--- src/rtl/duc_upconverter_pkg.sv ---
// duc_upconverter_pkg: shared widths and types for the digital up-converter.
//   LUT_IDX_W   - carrier phase bits that address the sin/cos table
//   LUT_MAG_W   - unsigned magnitude width held in the table (1..12)
//   LUT_VAL_W   - signed table output width (+-12)
//   DEF_*       - default NCO and baseband widths
package duc_upconverter_pkg;
  localparam int LUT_IDX_W       = 6;
  localparam int LUT_MAG_W       = 4;
  localparam int LUT_VAL_W       = LUT_MAG_W + 1;
  localparam int DEF_PHASE_WIDTH = 32;
  localparam int DEF_IQ_WIDTH    = 4;

  typedef logic signed [LUT_VAL_W-1:0] trig_t;
endpackage

--- src/rtl/duc_upconverter_if.sv ---
// duc_upconverter_if: control, baseband and IF bundle for duc_upconverter.
//   master - sample/control source (drives *_i, reads *_o)
//   slave  - the up-converter itself
interface duc_upconverter_if #(
  parameter int PHASE_WIDTH = 32,
  parameter int IQ_WIDTH    = 4,
  parameter int OUT_WIDTH   = IQ_WIDTH + 5
);
  logic                        enable_i;
  logic [PHASE_WIDTH-1:0]      carrier_freq_i;
  logic                        phase_load_i;
  logic [PHASE_WIDTH-1:0]      phase_init_i;
  logic                        sample_valid_i;
  logic signed [IQ_WIDTH-1:0]  sample_i_i;
  logic signed [IQ_WIDTH-1:0]  sample_q_i;
  logic                        if_valid_o;
  logic signed [OUT_WIDTH-1:0] if_data_o;
  logic [PHASE_WIDTH-1:0]      phase_o;

  modport master (
    output enable_i, carrier_freq_i, phase_load_i, phase_init_i,
           sample_valid_i, sample_i_i, sample_q_i,
    input  if_valid_o, if_data_o, phase_o
  );

  modport slave (
    input  enable_i, carrier_freq_i, phase_load_i, phase_init_i,
           sample_valid_i, sample_i_i, sample_q_i,
    output if_valid_o, if_data_o, phase_o
  );
endinterface

--- src/rtl/duc_sincos_lut.sv ---
// duc_sincos_lut: combinational 6-bit phase -> signed sin/cos (+-12).
//   i_phase - top 6 bits of the carrier phase
//   o_sin   - signed sine sample
//   o_cos   - signed cosine sample
// A 16-entry quarter-wave table is mirrored by p[4]; quadrant signs come
// from p[5] (sin) and p[5]^p[4] (cos). Same quantisation as the DDC.
module duc_sincos_lut
  import duc_upconverter_pkg::*;
(
  input  logic [LUT_IDX_W-1:0] i_phase,
  output trig_t                o_sin,
  output trig_t                o_cos
);
  logic [3:0]           w_addr;
  logic [LUT_MAG_W-1:0] w_sin_mag;
  logic [LUT_MAG_W-1:0] w_cos_mag;
  logic [LUT_VAL_W-1:0] w_sin_u;
  logic [LUT_VAL_W-1:0] w_cos_u;

  assign w_addr = i_phase[4] ? ~i_phase[3:0] : i_phase[3:0];

  always_comb begin
    w_sin_mag = 4'd1;
    w_cos_mag = 4'd12;
    case (w_addr)
      4'd0:  begin w_sin_mag = 4'd1;  w_cos_mag = 4'd12; end
      4'd1:  begin w_sin_mag = 4'd2;  w_cos_mag = 4'd12; end
      4'd2:  begin w_sin_mag = 4'd3;  w_cos_mag = 4'd12; end
      4'd3:  begin w_sin_mag = 4'd4;  w_cos_mag = 4'd11; end
      4'd4:  begin w_sin_mag = 4'd5;  w_cos_mag = 4'd11; end
      4'd5:  begin w_sin_mag = 4'd6;  w_cos_mag = 4'd10; end
      4'd6:  begin w_sin_mag = 4'd7;  w_cos_mag = 4'd10; end
      4'd7:  begin w_sin_mag = 4'd8;  w_cos_mag = 4'd9;  end
      4'd8:  begin w_sin_mag = 4'd9;  w_cos_mag = 4'd8;  end
      4'd9:  begin w_sin_mag = 4'd10; w_cos_mag = 4'd7;  end
      4'd10: begin w_sin_mag = 4'd10; w_cos_mag = 4'd6;  end
      4'd11: begin w_sin_mag = 4'd11; w_cos_mag = 4'd5;  end
      4'd12: begin w_sin_mag = 4'd11; w_cos_mag = 4'd4;  end
      4'd13: begin w_sin_mag = 4'd12; w_cos_mag = 4'd3;  end
      4'd14: begin w_sin_mag = 4'd12; w_cos_mag = 4'd2;  end
      default: begin w_sin_mag = 4'd12; w_cos_mag = 4'd1; end
    endcase
  end

  assign w_sin_u = {1'b0, w_sin_mag};
  assign w_cos_u = {1'b0, w_cos_mag};

  assign o_sin = i_phase[5]              ? trig_t'(5'd0 - w_sin_u) : trig_t'(w_sin_u);
  assign o_cos = (i_phase[5] ^ i_phase[4]) ? trig_t'(5'd0 - w_cos_u) : trig_t'(w_cos_u);
endmodule

--- src/rtl/duc_upconverter.sv ---
// duc_upconverter: 32-bit NCO + I*cos - Q*sin real IF generator.
//   clk, rst   - clock, async active-high reset
//   bus.slave  - enable, carrier word, phase load/init, baseband I/Q strobe
//                in; IF valid/data and accumulator value out
// Pipeline: accept edge -> stage1 (trig, I, Q) -> products -> IF register.
// Output valid rises in the cycle after the second edge following accept.
// enable_i low zeroes the valid chain (in-flight samples dropped) while
// data registers keep their contents.
module duc_upconverter
  import duc_upconverter_pkg::*;
#(
  parameter int PHASE_WIDTH = DEF_PHASE_WIDTH,
  parameter int IQ_WIDTH    = DEF_IQ_WIDTH,
  parameter int OUT_WIDTH   = IQ_WIDTH + 5
) (
  input  logic            clk,
  input  logic            rst,
  duc_upconverter_if.slave bus
);
  localparam int STAGES = 2;

  logic                        w_accept;
  logic [PHASE_WIDTH-1:0]      w_eff_phase;
  trig_t                       w_sin;
  trig_t                       w_cos;
  logic signed [OUT_WIDTH-1:0] w_icos;
  logic signed [OUT_WIDTH-1:0] w_qsin;

  logic [PHASE_WIDTH-1:0]      r_acc;
  logic [STAGES:0]             r_vld_pipe;
  trig_t                       r_s1_sin;
  trig_t                       r_s1_cos;
  logic signed [IQ_WIDTH-1:0]  r_s1_i;
  logic signed [IQ_WIDTH-1:0]  r_s1_q;
  logic signed [OUT_WIDTH-1:0] r_p_icos;
  logic signed [OUT_WIDTH-1:0] r_p_qsin;
  logic signed [OUT_WIDTH-1:0] r_if_data;

  assign w_accept    = bus.enable_i & bus.sample_valid_i;
  // A load strobe coincident with an accept applies to that very sample.
  assign w_eff_phase = bus.phase_load_i ? bus.phase_init_i : r_acc;

  always_ff @(posedge clk or posedge rst) begin
    if (rst)                   r_acc <= '0;
    else if (w_accept)         r_acc <= w_eff_phase + bus.carrier_freq_i;
    else if (bus.phase_load_i) r_acc <= bus.phase_init_i;
  end

  duc_sincos_lut u_lut (
    .i_phase (w_eff_phase[PHASE_WIDTH-1 -: LUT_IDX_W]),
    .o_sin   (w_sin),
    .o_cos   (w_cos)
  );

  // Sign-extend both operands to the output width; |I*trig| <= 96 fits.
  assign w_icos = OUT_WIDTH'(r_s1_i) * OUT_WIDTH'(r_s1_cos);
  assign w_qsin = OUT_WIDTH'(r_s1_q) * OUT_WIDTH'(r_s1_sin);

  always_ff @(posedge clk or posedge rst) begin
    if (rst) begin
      r_vld_pipe <= '0;
      r_s1_sin   <= '0;
      r_s1_cos   <= '0;
      r_s1_i     <= '0;
      r_s1_q     <= '0;
      r_p_icos   <= '0;
      r_p_qsin   <= '0;
      r_if_data  <= '0;
    end else begin
      r_vld_pipe <= bus.enable_i ? {r_vld_pipe[STAGES-1:0], w_accept} : '0;
      if (w_accept) begin
        r_s1_sin <= w_sin;
        r_s1_cos <= w_cos;
        r_s1_i   <= bus.sample_i_i;
        r_s1_q   <= bus.sample_q_i;
      end
      if (bus.enable_i && r_vld_pipe[0]) begin
        r_p_icos <= w_icos;
        r_p_qsin <= w_qsin;
      end
      if (bus.enable_i && r_vld_pipe[1])
        r_if_data <= r_p_icos - r_p_qsin;
    end
  end

  assign bus.if_valid_o = r_vld_pipe[STAGES];
  assign bus.if_data_o  = r_if_data;
  assign bus.phase_o    = r_acc;
endmodule

--- src/flat_wrapper.sv ---
// flat-port wrapper written by rule: the top's interface ports become plain ports
module duc_upconverter_flat import duc_upconverter_pkg::*;
#(
  parameter int PHASE_WIDTH = DEF_PHASE_WIDTH,
  parameter int IQ_WIDTH    = DEF_IQ_WIDTH,
  parameter int OUT_WIDTH   = IQ_WIDTH + 5
)
  (clk, rst, bus_enable_i, bus_carrier_freq_i, bus_phase_load_i, bus_phase_init_i, bus_sample_valid_i, bus_sample_i_i, bus_sample_q_i, bus_if_valid_o, bus_if_data_o, bus_phase_o);
  duc_upconverter_if #(.PHASE_WIDTH(PHASE_WIDTH), .IQ_WIDTH(IQ_WIDTH), .OUT_WIDTH(OUT_WIDTH)) bus_i ();
  input  logic clk;
  input  logic rst;
  input wire logic [$bits(bus_i.enable_i)-1:0] bus_enable_i;
  input wire logic [$bits(bus_i.carrier_freq_i)-1:0] bus_carrier_freq_i;
  input wire logic [$bits(bus_i.phase_load_i)-1:0] bus_phase_load_i;
  input wire logic [$bits(bus_i.phase_init_i)-1:0] bus_phase_init_i;
  input wire logic [$bits(bus_i.sample_valid_i)-1:0] bus_sample_valid_i;
  input wire logic [$bits(bus_i.sample_i_i)-1:0] bus_sample_i_i;
  input wire logic [$bits(bus_i.sample_q_i)-1:0] bus_sample_q_i;
  output wire logic [$bits(bus_i.if_valid_o)-1:0] bus_if_valid_o;
  output wire logic [$bits(bus_i.if_data_o)-1:0] bus_if_data_o;
  output wire logic [$bits(bus_i.phase_o)-1:0] bus_phase_o;
  assign bus_i.enable_i = bus_enable_i;
  assign bus_i.carrier_freq_i = bus_carrier_freq_i;
  assign bus_i.phase_load_i = bus_phase_load_i;
  assign bus_i.phase_init_i = bus_phase_init_i;
  assign bus_i.sample_valid_i = bus_sample_valid_i;
  assign bus_i.sample_i_i = bus_sample_i_i;
  assign bus_i.sample_q_i = bus_sample_q_i;
  assign bus_if_valid_o = bus_i.if_valid_o;
  assign bus_if_data_o = bus_i.if_data_o;
  assign bus_phase_o = bus_i.phase_o;
  duc_upconverter #(.PHASE_WIDTH(PHASE_WIDTH), .IQ_WIDTH(IQ_WIDTH), .OUT_WIDTH(OUT_WIDTH)) u_core (.clk(clk), .rst(rst), .bus(bus_i));
endmodule
--- config.mk ---
export PLATFORM = ihp-sg13g2
export DESIGN_NAME = duc_upconverter_flat
export DESIGN_NICKNAME = d
export VERILOG_FILES = /design/src/rtl/duc_upconverter_pkg.sv /design/src/rtl/duc_upconverter_if.sv /design/src/rtl/duc_sincos_lut.sv /design/src/rtl/duc_upconverter.sv /design/src/flat_wrapper.sv
export SDC_FILE = /design/constraint.sdc
export NUM_CORES = 1
export LEC_CHECK = 0
export BUFFER_PORTS_ARGS = -buffer_cell sg13g2_buf_2
export CORE_ASPECT_RATIO = 1.1
export CORE_MARGIN = 20
export CORE_UTILIZATION = 41
export DETAILED_ROUTE_END_ITERATION = 10
export PLACE_DENSITY = 0.68
export SKIP_CTS_REPAIR_TIMING = 1
export SYNTH_ARGS = -nofsm -noshare
export SYNTH_HDL_FRONTEND = slang
export SYNTH_SLANG_ARGS = --single-unit
export TNS_END_PERCENT = 30
--- constraint.sdc ---
create_clock -name clk -period 5.6 [get_ports clk]
set_clock_uncertainty 0.2 [all_clocks]
set_input_delay 0.28 -clock clk [delete_from_list [all_inputs] [get_ports clk]]
set_output_delay 0.28 -clock clk [all_outputs]
set_load 0.02 [all_outputs]
Word level (Yosys, flattened, before mapping)
Memories as Yosys holds them, arrays and structs flattened.
Index checks and enable logic that the tools add are counted.
{ "classes": {"add_sub_neg": 4, "multipliers": 2, "div": 0, "order_cmp": 0, "n_eq_ne": 0, "n_shift": 0, "n_mux": 6, "bitwise_logic": 3, "n_reduce_logical": 2} }
{ "ops": {"columns": ["operator", "count"], "rows": [
  ["32-bit 2-to-1 mux", 2],
  ["32-bit adder", 1],
  ["4-bit by 5-bit multiplier with 9-bit output", 2],
  ["5-bit 2-to-1 mux", 2],
  ["1-bit by 4-bit subtractor with 5-bit output (first input constant)", 2],
  ["9-bit subtractor", 1],
  ["4-bit 2-to-1 mux", 1],
  ["4-bit NOT", 1],
  ["3-bit 2-to-1 mux", 1],
  ["1-bit logical AND", 2],
  ["1-bit AND", 1],
  ["1-bit bitwise XOR", 1]
]} }
{ "totals": {"register_bits": 80, "latch_bits": 0, "mem_bits_rw": 0, "romBits": 128, "inputBits": 77, "out_inout_bits": 42, "elab_cells": 27, "n_memories": 1} }
{ "memory_table": {"columns": ["name", "words", "width", "rd", "rd_clocked_by_memory_dff", "wr", "line", "source"], "rows": [
  ["(no name shown)", 16, 8, 1, 0, 0, "duc_sincos_lut.sv:25", "case (w_addr)"]
]} }

Depth between registers and ports, before layout
Gate-level depths: netlist of run 1.
An unclocked memory read counts as a cell.
{ "depth": {"ltp_word": 6, "depth_mapped": 19} }

Modules after synthesis
Synthesis of run 1 repeated with hierarchy kept, for this count alone.
{ "unflattened": {"cells_unflattened": 982, "area_unflattened_um2": 13329.7} }
{ "modules_own_cells": {"columns": ["module", "instances", "cells_each", "area_each_um2"], "rows": [
  ["duc_upconverter", 1, 882, 12141.4],
  ["duc_sincos_lut", 1, 100, 1188.2]
]} }

Worst setup path before layout of run 1
Ideal clock, no wire load.
{ "synth_timing": {"path_type": "input to register", "startpoint": "input port bus_phase_load_i", "endpoint": "register u_core.r_acc[22], in the netlist u_core.bus.phase_o[22]", "setup_ns": 0.124, "arrival_time_ns": 2.202, "required_time_ns": 5.276, "setup_slack_ns": 3.074, "path_stages": 17, "path_cell_list": "buf_8 mux2_2 a21o_1 a21o_1 buf_4 o21ai_1 o21ai_1 buf_8 a21o_1 buf_8 o21ai_1 nand4_1 a221oi_1 a221oi_1 xor2_1 nand2_2 xnor2_1"} }
{ "synth_via": {"elab_chain_len": 3} }
{ "synth_rtl": {"columns": ["element", "line", "source"], "rows": [
  ["from (decl)", "flat_wrapper.sv:14", "input wire logic [$bits(bus_i.phase_load_i)-1:0] bus_phase_load_i;"],
  ["32-bit 2-to-1 mux (*)", "duc_upconverter.sv:41", "assign w_eff_phase = bus.phase_load_i ? bus.phase_init_i : r_acc;"],
  ["32-bit adder", "duc_upconverter.sv:45", "else if (w_accept) r_acc <= w_eff_phase + bus.carrier_freq_i;"],
  ["32-bit 2-to-1 mux (*)", "duc_upconverter.sv:45", null],
  ["to (signal assigned)", "duc_upconverter.sv:45", null],
  ["to (signal assigned)", "duc_upconverter.sv:46", "else if (bus.phase_load_i) r_acc <= bus.phase_init_i;"],
  ["to (decl)", "duc_upconverter.sv:29", "logic [PHASE_WIDTH-1:0] r_acc;"]
]} }
Mark *: on every way between the ends. The rest lies on a longest branch, timed or not.
A chain may end at the register's enable or synchronous reset.

Worst setup path after layout of run 1
{ "layout_timing": {"startpoint": "input port bus_phase_load_i", "endpoint": "register u_core.r_acc[30], in the netlist u_core.bus.phase_o[30]"} }
Same word-level chain as after synthesis.

==> flow_summary.rst, run 1 <==
.. list-table::
   :header-rows: 1

   * - Metric
     - Value
   * - Layout cell share with drive strength beyond 1
     - 0.144
   * - Most common cell on crit path
     - buf_1
   * - Total of fill cells in the finished design
     - 1931
   * - Tmin final
     - 3.26 ns
   * - Via density
     - between 6 and 7
   * - Antenna-violating nets left
     - 0
   * - Final cycle utilization of the critical path
     - 0.582
   * - Share of synthesized area occupied by flip-flops and latches
     - 0.294
   * - Cell family contributing the most delay on the critical path
     - buffers and inverters
   * - Least-Margin Pin Slew
     - 0.347 ns
   * - Aggregate routed wire length
     - 26.7 mm
   * - Number of buffer and inverter instances along the worst setup path
     - 6
   * - Number of placement rows
     - 49
   * - Maximum number of pins on one net before global-route repair
     - 17
   * - Yosys top cell area share
     - 0.294
   * - Element type at the critical path start
     - input pin
   * - Cell type with the largest total area after synthesis
     - dfrbpq_1
   * - Count of endpoints failing hold in the final timing report
     - 0
   * - CP Capture Type
     - flop
   * - Peak-usage layer in the global routing report
     - Metal2
   * - Die outline height
     - 229 um
   * - Num CTS Buffers
     - 17
   * - Metal2 global-route usage
     - 0.190
   * - Fin util
     - 0.472
   * - Wire length of the first global-routing pass
     - 42.1 mm
   * - TritonCTS clock tree
     - done
   * - Number of instances in the synthesized netlist
     - approximately 1000
   * - Number of antenna violations at the first check in global routing
     - 0
   * - Leakage power of the design
     - about 1100 nW
   * - Net count, final
     - 1213
   * - RSZ-0062 raised after global routing
     - false
   * - Slack of the critical path
     - between 2 and 2.5 ns
   * - GR Overflow Total
     - 0
   * - Max-fanout violation count
     - 1
   * - Buffers on Ports
     - 118
   * - Width of the die
     - 212 um
   * - Cells along the critical path
     - buf_2 > buf_1 > buf_1 > buf_1 > buf_1 > buf_1 > mux2_1 > a21oi_1 > nand4_1 > nor4_1 > and2_1 > a221oi_1 > nor4_1 > a21oi_1 > a21o_1 > xor2_1 > nor2_1 > xnor2_1
   * - Depth of the CTS H-tree
     - 4
   * - Core region area
     - 31700 um2
   * - Number of DRC markers in iteration 0
     - 391
   * - Starting Density
     - 0.419
   * - Area growth from synthesis to final layout
     - 12.6%
   * - Total of flip-flops plus latches after synthesis
     - 80
   * - Global-route Metal3 utilization
     - 0.113
   * - Pwr dens
     - 185 nW/um2
   * - Clock sink total
     - 80
   * - Number of distinct library cells after synthesis
     - 37
   * - Number of buffers on the longest clock path
     - 2
   * - Top Ports
     - 119
   * - Number of warnings printed during yosys synthesis
     - 1
   * - # Max-Cap Violations
     - 0
   * - Critical Setup Path Class
     - input pin to flop
   * - Number of optimization iterations in the first detailed-route pass
     - 4
   * - Standard cell with the maximum stage delay on the critical path
     - mux2_1
   * - Top library cells by usage in the layout, fill and taps aside
     - nand2_1, o21ai_1, buf_2, xnor2_1, dfrbpq_1
   * - Latest clock arrival within the worst-skew pair
     - 0.31 ns
   * - Final setup vio count
     - 0
   * - Final HPWL DP
     - 21.5 mm
   * - Cell chosen for the clock root
     - buf_8
   * - Number of remaining DRC errors
     - 0
   * - Most frequent standard cell in the layout excluding fill and tap cells
     - nand2_1
   * - Classification of the worst-slack hold path
     - input pin to flop
   * - Die ar.
     - 48500 um2
   * - Worst-case headroom to the max-slew limit
     - 0.862
   * - Worst supply voltage drop on vdd
     - between 0.01 and 0.015 V
   * - Total negative setup slack
     - 0 ns
   * - Data arrival, critical path
     - 3.22 ns
   * - Timing-limited maximum frequency
     - ~300 MHz
   * - Worst Path Required
     - 5.56 ns
   * - Failing checks
     - fanout limit
   * - Worst reg2reg setup slack
     - slightly below 3 ns
   * - Synthesized area per cell
     - 13.3 um2
   * - Diode insertion count for antenna repair
     - 0
   * - Post-placement setup slack
     - 2.08 ns
   * - Synthesized net count
     - 1076
   * - Routed vias
     - just over 7k
   * - TAP cells
     - 0
   * - Maximum fanout count along the critical path
     - 8
   * - Result of the run
     - finished with violations
   * - Count of final max-slew check failures
     - 0
   * - Clock-pin slew on the worst setup and hold paths
     - 0.03 ns
   * - Mapped Area
     - about 13000 um2
   * - Global-route Metal4 utilization
     - 0
   * - Vias in the first global route
     - 6902
   * - Top cells by area in the synthesized netlist
     - dfrbpq_1, xnor2_1, o21ai_1
   * - Aggregate global-route resource usage
     - 0.0736
   * - Global placer's final weighted congestion
     - approximately 0.57
   * - Highest cell delay on the worst timing path
     - approximately 0.27 ns
   * - Detail-routed net length per standard cell
     - 23.5 um
==> logic make-up after synthesis <==
logic type / synth area share
compound gates: 0.194
xor+xnor: 0.134
mux: 0.0588
flops: 0.294
buf+inv: 0.0804
simple gates: 0.238
==> path summary, 6_finish.rpt <==
| check | startpoint | endpoint | cells after the start |
|---|---|---|---|
| worst max-delay path | bus_phase_load_i | u_core.bus.phase_o[30]$_DFF_PP0_ | 18 |
| worst min-delay path | bus_sample_q_i[1] | u_core.r_s1_q[1]$_DFFE_PP0P_ | 3 |
| worst max register to register | u_core.bus.phase_o[4]$_DFF_PP0_ | u_core.bus.phase_o[22]$_DFF_PP0_ | 14 |
| worst min register to register | u_core.bus.if_data_o[5]$_DFFE_PP0P_ | u_core.bus.if_data_o[5]$_DFFE_PP0P_ | 2 |
| max in group asynchronous | rst | u_core.r_s1_cos[4]$_DFFE_PP0P_ | 5 |
| min in group asynchronous | rst | u_core.bus.phase_o[1]$_DFF_PP0_ | 2 |
==> worst min-delay path, stage by stage <==
cell and delay (ns):
buf_2 0.06, nand2_1 0.06, o21ai_1 0.05
==> report_power, final <==
part,internal [W],switching [W]
sequential,0.00100,0.0000849
clock,0.000427,0.000191
combinational,0.000466,0.000598
total,0.00189,0.000874
==> layer usage <==
metal | part of all wire | wire length [um] | vias up
Metal2 | 0.53 | 14200 | 3188
Metal1 | - | - | 3705
Metal3 | 0.43 | 11500 | 174
Metal5 | 0 | 0 | -
Metal4 | 0.035 | 930 | 0
==> through the flow <==
step	total power (W)	instance area, um2	std cells	hold slack, ns
floorplan	0.00192	13300	999	0.0706
global placement	0.00213	14000	1105	0.0702
detailed placement	0.00215	14000	1105	0.0746
CTS	0.00278	14800	1122	-0.0550
global route	0.00294	15000	1134	0.00343
finish	0.00277	15000	1134	0.00281
==> layout make-up <==
cell class	count	area, um2	share of cell area
multi-input combinational	799	8320	0.555
clock buffer	17	749	0.0500
inverter	33	181	0.0121
sequential	80	3920	0.262
timing repair buffer	205	1810	0.121
==> cells in the mapped netlist (all sizes together) <==
master,count
o21ai,120
nor2,66
dfrbpq,80
a21o,33
buf,87
nand3b,6
inv,33
xnor2,91
or3,1
a221oi,17
mux4,1
nand4,12
nand2,144
and3,4
mux2,39
a22oi,19
a21oi,68
nand3,29
nor4,13
xor2,32
nor3,20
nor2b,18
and2,23
or2,11
nand2b,32
==> registers in the layout (all words and copies together), names as in the netlist <==
name / count
u_core.bus.if_data_o: 9
u_core.bus.phase_o: 32
u_core.r_p_icos: 9
u_core.r_p_qsin: 9
u_core.r_s1_cos: 5
u_core.r_s1_i: 4
u_core.r_s1_q: 4
u_core.r_s1_sin: 5
u_core.r_vld_pipe: 3
(Power assumes the default switching activity.)
==> run 2: changes to the inputs <==
- clock period: 5.6 -> 3.05 ns (I/O delays scaled with it)
==> flow_summary.rst, run 2 (synthesized netlist as in run 1, its figures left out) <==
.. list-table::
   :header-rows: 1

   * - Metric
     - Value
   * - Number of placement rows
     - 49 (unchanged)
   * - Detailed-routing wirelength on Metal2
     - 15.1 mm (+5.9%)
   * - Num CTS Buffers
     - 17 (unchanged)
   * - Max FFs per register
     - 32 (unchanged)
   * - Latest clock arrival within the worst-skew pair
     - 0.30 ns (about the same)
   * - Clock sink total
     - 80 (unchanged)
   * - GR Overflow Total
     - 0 (unchanged)
   * - Detail-routed net length per standard cell
     - 23.1 um (-2.0%)
   * - Leakage power of the design
     - 1090 nW (-3.4%)
   * - CP Capture Type
     - flop
   * - Total of fill cells in the finished design
     - 1882 (-2.5%)
   * - Routed length on Metal3
     - 11.3 mm (-1.7%)
   * - # Max-Cap Violations
     - 0 (unchanged)
   * - Depth of the CTS H-tree
     - 4 (unchanged)
   * - Result of the run
     - finished with violations
   * - Highest cell delay on the worst timing path
     - 0.38 ns (+0.11 ns)
   * - Routed vias
     - 7148 (+1.1%)
   * - Layout cell share with drive strength beyond 1
     - 0.140 (-0.00389)
   * - Final HPWL DP
     - 21.3 mm (-0.54%)
   * - Die outline height
     - 229 um (unchanged)
   * - Number of antenna violations at the first check in global routing
     - 0 (unchanged)
   * - Max-fanout violation count
     - 1 (unchanged)
   * - Gate power share
     - 0.396 (+0.012)
   * - Net count, final
     - 1266 (+4.4%)
   * - TAP cells
     - 0 (unchanged)
   * - Final cycle utilization of the critical path
     - 0.930
   * - Worst supply voltage drop on vdd
     - 0.00699 V (-53%)
   * - Maximum fanout count along the critical path
     - 6 (-2)
   * - Buffers on Ports
     - 118 (unchanged)
   * - Clock group share of total power
     - 0.219 (-0.005)
   * - Length of routed Metal4 wiring
     - 958 um (+3.0%)
   * - Number of DRC markers in iteration 0
     - 413 (+5.6%)
   * - Pwr dens
     - 327 nW/um2 (+77%)
   * - Via density
     - 6.02 (-3.4%)
   * - Least-Margin Pin Slew
     - 0.397 ns (+0.0503 ns)
   * - Width of the die
     - 212 um (unchanged)
   * - Core region area
     - 31700 um2 (unchanged)
   * - Count of final max-slew check failures
     - 0 (unchanged)
   * - Starting Density
     - 0.419 (unchanged)
   * - Number of buffers on the longest clock path
     - 2 (unchanged)
   * - Area growth from synthesis to final layout
     - 19.1%
   * - Antenna-violating nets left
     - 0 (unchanged)
   * - Sw power
     - 0.00161 W (+84%)
   * - RSZ-0062 raised after global routing
     - false
   * - Fin util
     - 0.500 (+0.0276)
   * - Highest Signal Layer
     - Metal4
   * - Worst Path Required
     - 3.03 ns (-2.53 ns)
   * - Failing checks
     - fanout limit
   * - Cells along the critical path
     - dlygate4sd3_1 > buf_2 > mux2_2 > a21o_1 > a21o_1 > o21ai_1 > o21ai_1 > a21o_1 > o21ai_1 > nand4_1 > a221oi_1 > xnor2_1 > nand2_1 > xnor2_1 > dlygate4sd3_1
   * - Worst-case headroom to the max-slew limit
     - 0.842 (-0.0201)
   * - Cell chosen for the clock root
     - buf_8
   * - Aggregate routed wire length
     - 27.4 mm (+2.5%)
   * - TritonCTS clock tree
     - done
   * - Final setup vio count
     - 0 (unchanged)
   * - Top library cells by usage in the layout, fill and taps aside
     - nand2_1, o21ai_1, buf_2, xnor2_1, dfrbpq_1
   * - Standard cell with the maximum stage delay on the critical path
     - dlygate4sd3_1
   * - Wire length of the first global-routing pass
     - 41.9 mm (-0.51%)
   * - Internal power
     - 0.00358 W (+89%)
   * - Vias in the first global route
     - 6770 (-1.9%)
   * - Timing-limited maximum frequency
     - 353 MHz
   * - Clock-pin slew on the worst setup and hold paths
     - 0.03 ns (about the same)
   * - Fraction of power spent switching nets
     - 0.310 (-0.00553)
   * - Diode insertion count for antenna repair
     - 0 (unchanged)
   * - Top Ports
     - 119 (unchanged)
   * - Tmin final
     - 2.84 ns
   * - Number of optimization iterations in the first detailed-route pass
     - 5 (+1)
   * - Classification of the worst-slack hold path
     - input pin to flop
   * - Critical Setup Path Class
     - input pin to flop
   * - Most frequent standard cell in the layout excluding fill and tap cells
     - nand2_1
   * - Data arrival, critical path
     - 2.82 ns (-0.40 ns)
   * - Global placer's final weighted congestion
     - 0.576 (+1.2%)
   * - Total negative setup slack
     - 0 ns (unchanged)
   * - Die ar.
     - 48500 um2 (unchanged)
   * - Element type at the critical path start
     - input pin
   * - Maximum number of pins on one net before global-route repair
     - 17 (unchanged)
   * - Number of remaining DRC errors
     - 0 (unchanged)
   * - Aggregate global-route resource usage
     - 0.0734 (-0.000141)
   * - Relative contribution of sequential cells to total power
     - 0.385 (-0.007)
   * - Count of endpoints failing hold in the final timing report
     - 0 (unchanged)
[run 2: cell count changes in the layout (fill, tap and decap cells not counted)]
cell           change
buf_1              -2
buf_2              +2
buf_8              +1
dlygate4sd3_1     +52
[run 2: power groups by stage]
| stage | Clock (W) | Combinational [W] | Sequential (W) |
|---|---|---|---|
| 2_1_floorplan | 0 | 0.00148 | 0.00204 |
| 3_3_place_gp | 0 | 0.00189 | 0.00201 |
| 3_5_place_dp | 0 | 0.00192 | 0.00201 |
| 4_1_cts | 0.00116 | 0.00193 | 0.00200 |
| 5_1_grt | 0.00120 | 0.00227 | 0.00203 |
| 6_report | 0.00114 | 0.00205 | 0.00200 |
[run 2: final timing paths]
kind                            depth (start not counted)                                start                             endpoint  slack (ns)
worst max-delay path                                   15                  bus_phase_init_i[0]     u_core.bus.phase_o[20]$_DFF_PP0_        0.21
worst min-delay path                                    3                 bus_phase_init_i[26]     u_core.bus.phase_o[26]$_DFF_PP0_       0.008
worst max register to register                         13      u_core.bus.phase_o[0]$_DFF_PP0_     u_core.bus.phase_o[20]$_DFF_PP0_        0.31
worst min register to register                          2  u_core.bus.if_data_o[5]$_DFFE_PP0P_  u_core.bus.if_data_o[5]$_DFFE_PP0P_        0.08
max in group asynchronous                               6                                  rst         u_core.r_s1_i[1]$_DFFE_PP0P_        1.55
min in group asynchronous                               3                                  rst      u_core.bus.phase_o[3]$_DFF_PP0_        0.37
[run 2: through the flow]
stage / instances / cell area [um2] / power, W / setup slack, ns / hold WS [ns]
detailed placement: 1106 / 14100 / 0.00393 / 0.218 / 0.0747
finish: 1187 / 15900 / 0.00519 / 0.214 / 0.00753
CTS: 1123 / 14800 / 0.00510 / 0.453 / -0.198
floorplan: 999 / 13300 / 0.00352 / 0.652 / 0.0481
global placement: 1106 / 14100 / 0.00390 / 0.267 / 0.0708
global route: 1187 / 15900 / 0.00550 / 0.0691 / 0.0100
[run 2: layout make-up]
type	count	area (um2)	share of cell area
Inverter	33	181	0.0114
Timing Repair Buffer	258	2690	0.169
Clock buffer	17	749	0.0473
Sequential cell	80	3920	0.247
Multi-Input combinational cell	799	8320	0.525
[run 2: routing by layer]
layer | GRT usage | vias to the layer above
Metal3 | 0.110 | 172
Metal5 | 0 | -
Metal1 | - | 3818
Metal2 | 0.194 | 3158
Metal4 | 0 | 0
[run 2: worst max-delay path: cells and delay by family]
| kind | cells | cell delay (ns) |
|---|---|---|
| compound gates | 7 | 1.20 |
| buf+inv | 3 | 0.82 |
| mux | 1 | 0.15 |
| xor+xnor | 2 | 0.24 |
| simple gates | 2 | 0.24 |
==> run 3: changes to the inputs <==
- CELL_PAD_IN_SITES_DETAIL_PLACEMENT: default -> 0
- CELL_PAD_IN_SITES_GLOBAL_PLACEMENT: default -> 2
- CORE_UTILIZATION: 41 -> 37
- PLACE_DENSITY: 0.68 -> 0.9
- SYNTH_HIERARCHICAL: default -> 1
==> flow_summary.rst, run 3 <==
.. list-table::
   :header-rows: 1

   * - Metric
     - Value
   * - Layout cell share with drive strength beyond 1
     - 0.141 (+0.00108)
   * - Die outline height
     - 239 um (+4.4%)
   * - Result of the run
     - finished with violations
   * - Global placer's final weighted congestion
     - 0.544 (-5.5%)
   * - Latest clock arrival within the worst-skew pair
     - 0.30 ns (about the same)
   * - Standard cell with the maximum stage delay on the critical path
     - dlygate4sd3_1
   * - Maximum fanout count along the critical path
     - 5 (-1)
   * - Failing checks
     - fanout limit
   * - Leakage power of the design
     - 1280 nW (+17%)
   * - Depth of the CTS H-tree
     - 4 (unchanged)
   * - CP Capture Type
     - flop
   * - Top library cells by usage in the layout, fill and taps aside
     - nand2_1, buf_2, o21ai_1, xnor2_1, dfrbpq_1
   * - Cell type with the largest total area after synthesis
     - dfrbpq_1
   * - Share of synthesized area occupied by flip-flops and latches
     - 0.294 (-0.000481)
   * - Number of optimization iterations in the first detailed-route pass
     - 5 (unchanged)
   * - Total of fill cells in the finished design
     - 2138 (+14%)
   * - Timing-limited maximum frequency
     - 347 MHz (-1.7%)
   * - Most common cell on crit path
     - o21ai_1
   * - Width of the die
     - 221 um (+4.3%)
   * - Starting Density
     - 0.383 (-0.0362)
   * - Max FFs per register
     - 32 (unchanged)
   * - Count of endpoints failing hold in the final timing report
     - 0 (unchanged)
   * - Element type at the critical path start
     - input pin
   * - Antenna-violating nets left
     - 0 (unchanged)
   * - Worst-case headroom to the max-slew limit
     - 0.878 (+0.0363)
   * - Top cells by area in the synthesized netlist
     - dfrbpq_1, xnor2_1, nand2_1
   * - Hold path startpoint
     - bus_phase_init_i[21]
   * - # Max-Cap Violations
     - 0 (unchanged)
   * - Clock-pin slew on the worst setup and hold paths
     - 0.03 ns (about the same)
   * - Clock sink total
     - 80 (unchanged)
   * - Total negative setup slack
     - 0 ns (unchanged)
   * - Final setup vio count
     - 0 (unchanged)
   * - Least-Margin Pin Slew
     - 0.306 ns (-0.0909 ns)
   * - Synthesized net count
     - 1059 (-1.6%)
   * - Depth of the worst register-to-register path
     - 18 (+5)
   * - Aggregate global-route resource usage
     - 0.0690 (-0.00438)
   * - Worst supply voltage drop on vdd
     - 0.00498 V (-29%)
   * - Instance count after placement with tap cells included
     - 1107 (+0.090%)
   * - Number of buffers on the longest clock path
     - 2 (unchanged)
   * - Worst reg2reg setup slack
     - 0.24 ns (-0.07 ns)
   * - Synthesized area per cell
     - 13.6 um2 (+1.9%)
   * - Cell chosen for the clock root
     - buf_8
   * - Reg-to-reg critical path startpoint
     - u_core/bus.phase_o[5]$_DFF_PP0_
   * - Non-filler cells in the finished layout
     - 1185 (-0.17%)
   * - Number of distinct library cells after synthesis
     - 37 (unchanged)
   * - Diode insertion count for antenna repair
     - 0 (unchanged)
   * - Area growth from synthesis to final layout
     - 19.2% (about the same)
   * - Cells along the critical path
     - dlygate4sd3_1 > buf_2 > mux2_1 > a22oi_1 > nand4_1 > nor2_1 > a221oi_1 > buf_2 > o21ai_1 > nand4_1 > o21ai_1 > and2_1 > a21oi_1 > a21o_1 > o21ai_1 > xnor2_1 > nand2_1 > xnor2_1 > dlygate4sd3_1
   * - Vias in the first global route
     - 6951 (+2.7%)
   * - Slack of the critical path
     - 0.164 ns (-0.0498 ns)
   * - Number of DRC markers in iteration 0
     - 427 (+3.4%)
   * - Commonest register cell after synthesis
     - dfrbpq_1
   * - Pwr dens
     - 350 nW/um2 (+7.1%)
   * - Number of warnings printed during yosys synthesis
     - 5 (+4)
   * - GR Overflow Total
     - 0 (unchanged)
   * - Wire length of the first global-routing pass
     - 43.0 mm (+2.7%)
   * - Final cycle utilization of the critical path
     - 0.946 (+0.0163)
   * - Total of flip-flops plus latches after synthesis
     - 80 (unchanged)
   * - TritonCTS clock tree
     - done
   * - Number of placement rows
     - 51 (+4.1%)
   * - Hold Worst Slack
     - 0.00747 ns (-0.0000567 ns)
   * - Number of antenna violations at the first check in global routing
     - 0 (unchanged)
   * - Num CTS Buffers
     - 17 (unchanged)
   * - Most frequent standard cell in the layout excluding fill and tap cells
     - nand2_1
   * - Tmin final
     - 2.89 ns (+0.0498 ns)
   * - Crit path from
     - bus_phase_init_i[7]
   * - Final design area excluding fillers
     - 15900 um2 (+0.25%)
   * - Maximum number of pins on one net before global-route repair
     - 17 (unchanged)
   * - Classification of the worst-slack hold path
     - input pin to flop
   * - Count of final max-slew check failures
     - 0 (unchanged)
   * - Aggregate routed wire length
     - 27.9 mm (+1.9%)
   * - Final HPWL DP
     - 21.8 mm (+2.3%)
   * - Via density
     - 6.02 (about the same)
   * - TAP cells
     - 0 (unchanged)
   * - Highest cell delay on the worst timing path
     - 0.39 ns (about the same)
   * - Net count, final
     - 1264 (-0.16%)
   * - Routed vias
     - 7129 (-0.27%)
   * - Top-count cell post-synth
     - nand2_1
   * - Post-placement setup slack
     - -0.0585 ns (-0.277 ns)
   * - Worst Hold Depth
     - 4 (+1)
   * - Mapped Area
     - 13300 um2 (+0.16%)
   * - Top Ports
     - 119 (unchanged)
   * - Critical Setup Path Class
     - input pin to flop
   * - Yosys top cell area share
     - 0.294 (-0.000481)
   * - Worst Path Required
     - 3.03 ns (about the same)
   * - Max-fanout violation count
     - 1 (unchanged)
   * - Die ar.
     - 52800 um2 (+9.0%)
   * - Buffers on Ports
     - 118 (unchanged)
   * - Number of remaining DRC errors
     - 0 (unchanged)
   * - Placed inst area
     - 14100 um2 (+0.57%)
   * - Data arrival, critical path
     - 2.87 ns (+0.05 ns)
   * - Detail-routed net length per standard cell
     - 23.5 um (+2.1%)
   * - Core region area
     - 34800 um2 (+9.6%)
   * - Number of instances in the synthesized netlist
     - 982 (-1.7%)
   * - Commonest cells in the netlist
     - nand2_1, o21ai_1, xnor2_1, dfrbpq_1, nor2_1
## run 3: cell families (layout without fill, tap and decap cells)
family,count (synthesis),after routing,synth area share
AOI/OAI and AO/OA,224,224,0.170
buffers and inverters,114,317,0.0822
DFF,80,80,0.294
muxes,47,47,0.0644
xor gates and xnor gates,128,128,0.139
and+or+nand+nor,389,389,0.250
## run 3: per-layer routing
layer,GRT usage,wire [um]
Metal5,0,0
Metal2,0.176,15500
Metal4,0,807
Metal3,0.107,11600
## run 3: critical path: cells and delay by family
kind / cells / cell delay (ns)
XOR/XNOR: 2 / 0.21
multiplexers: 1 / 0.17
AND/OR/NAND/NOR: 5 / 0.58
AO/OA/AOI/OAI: 7 / 0.78
buffers and inverters: 4 / 0.95
## run 3: stage by stage
step	total power (W)	util
floorplan	0.00386	-
detailed placement	0.00431	0.406
global placement	0.00429	0.406
global route	0.00593	0.457
CTS	0.00549	0.428
finish	0.00557	0.457
## run 3: cell type report
class	instances	area, um2	area share
Multi-Input combinational cell	788	8330	0.524
Sequential cell	80	3920	0.247
Timing Repair Buffer	260	2670	0.168
Clock buffer	17	749	0.0471
Inverter	40	225	0.0142
## run 3: final timing paths
check                                                           end
worst min-delay path               u_core/bus.phase_o[21]$_DFF_PP0_
worst max-delay path               u_core/bus.phase_o[24]$_DFF_PP0_
worst min register to register  u_core/bus.if_data_o[8]$_DFFE_PP0P_
min in group asynchronous           u_core/bus.phase_o[3]$_DFF_PP0_
worst max register to register     u_core/bus.phase_o[30]$_DFF_PP0_
max in group asynchronous            u_core/r_p_qsin[6]$_DFFE_PP0P_
## run 3: power by group
group / total (W) / internal [W] / switching, W
logic: 0.00235 / 0.00110 / 0.00126
clock network: 0.00115 / 0.000785 / 0.000366
registers: 0.00206 / 0.00187 / 0.000193
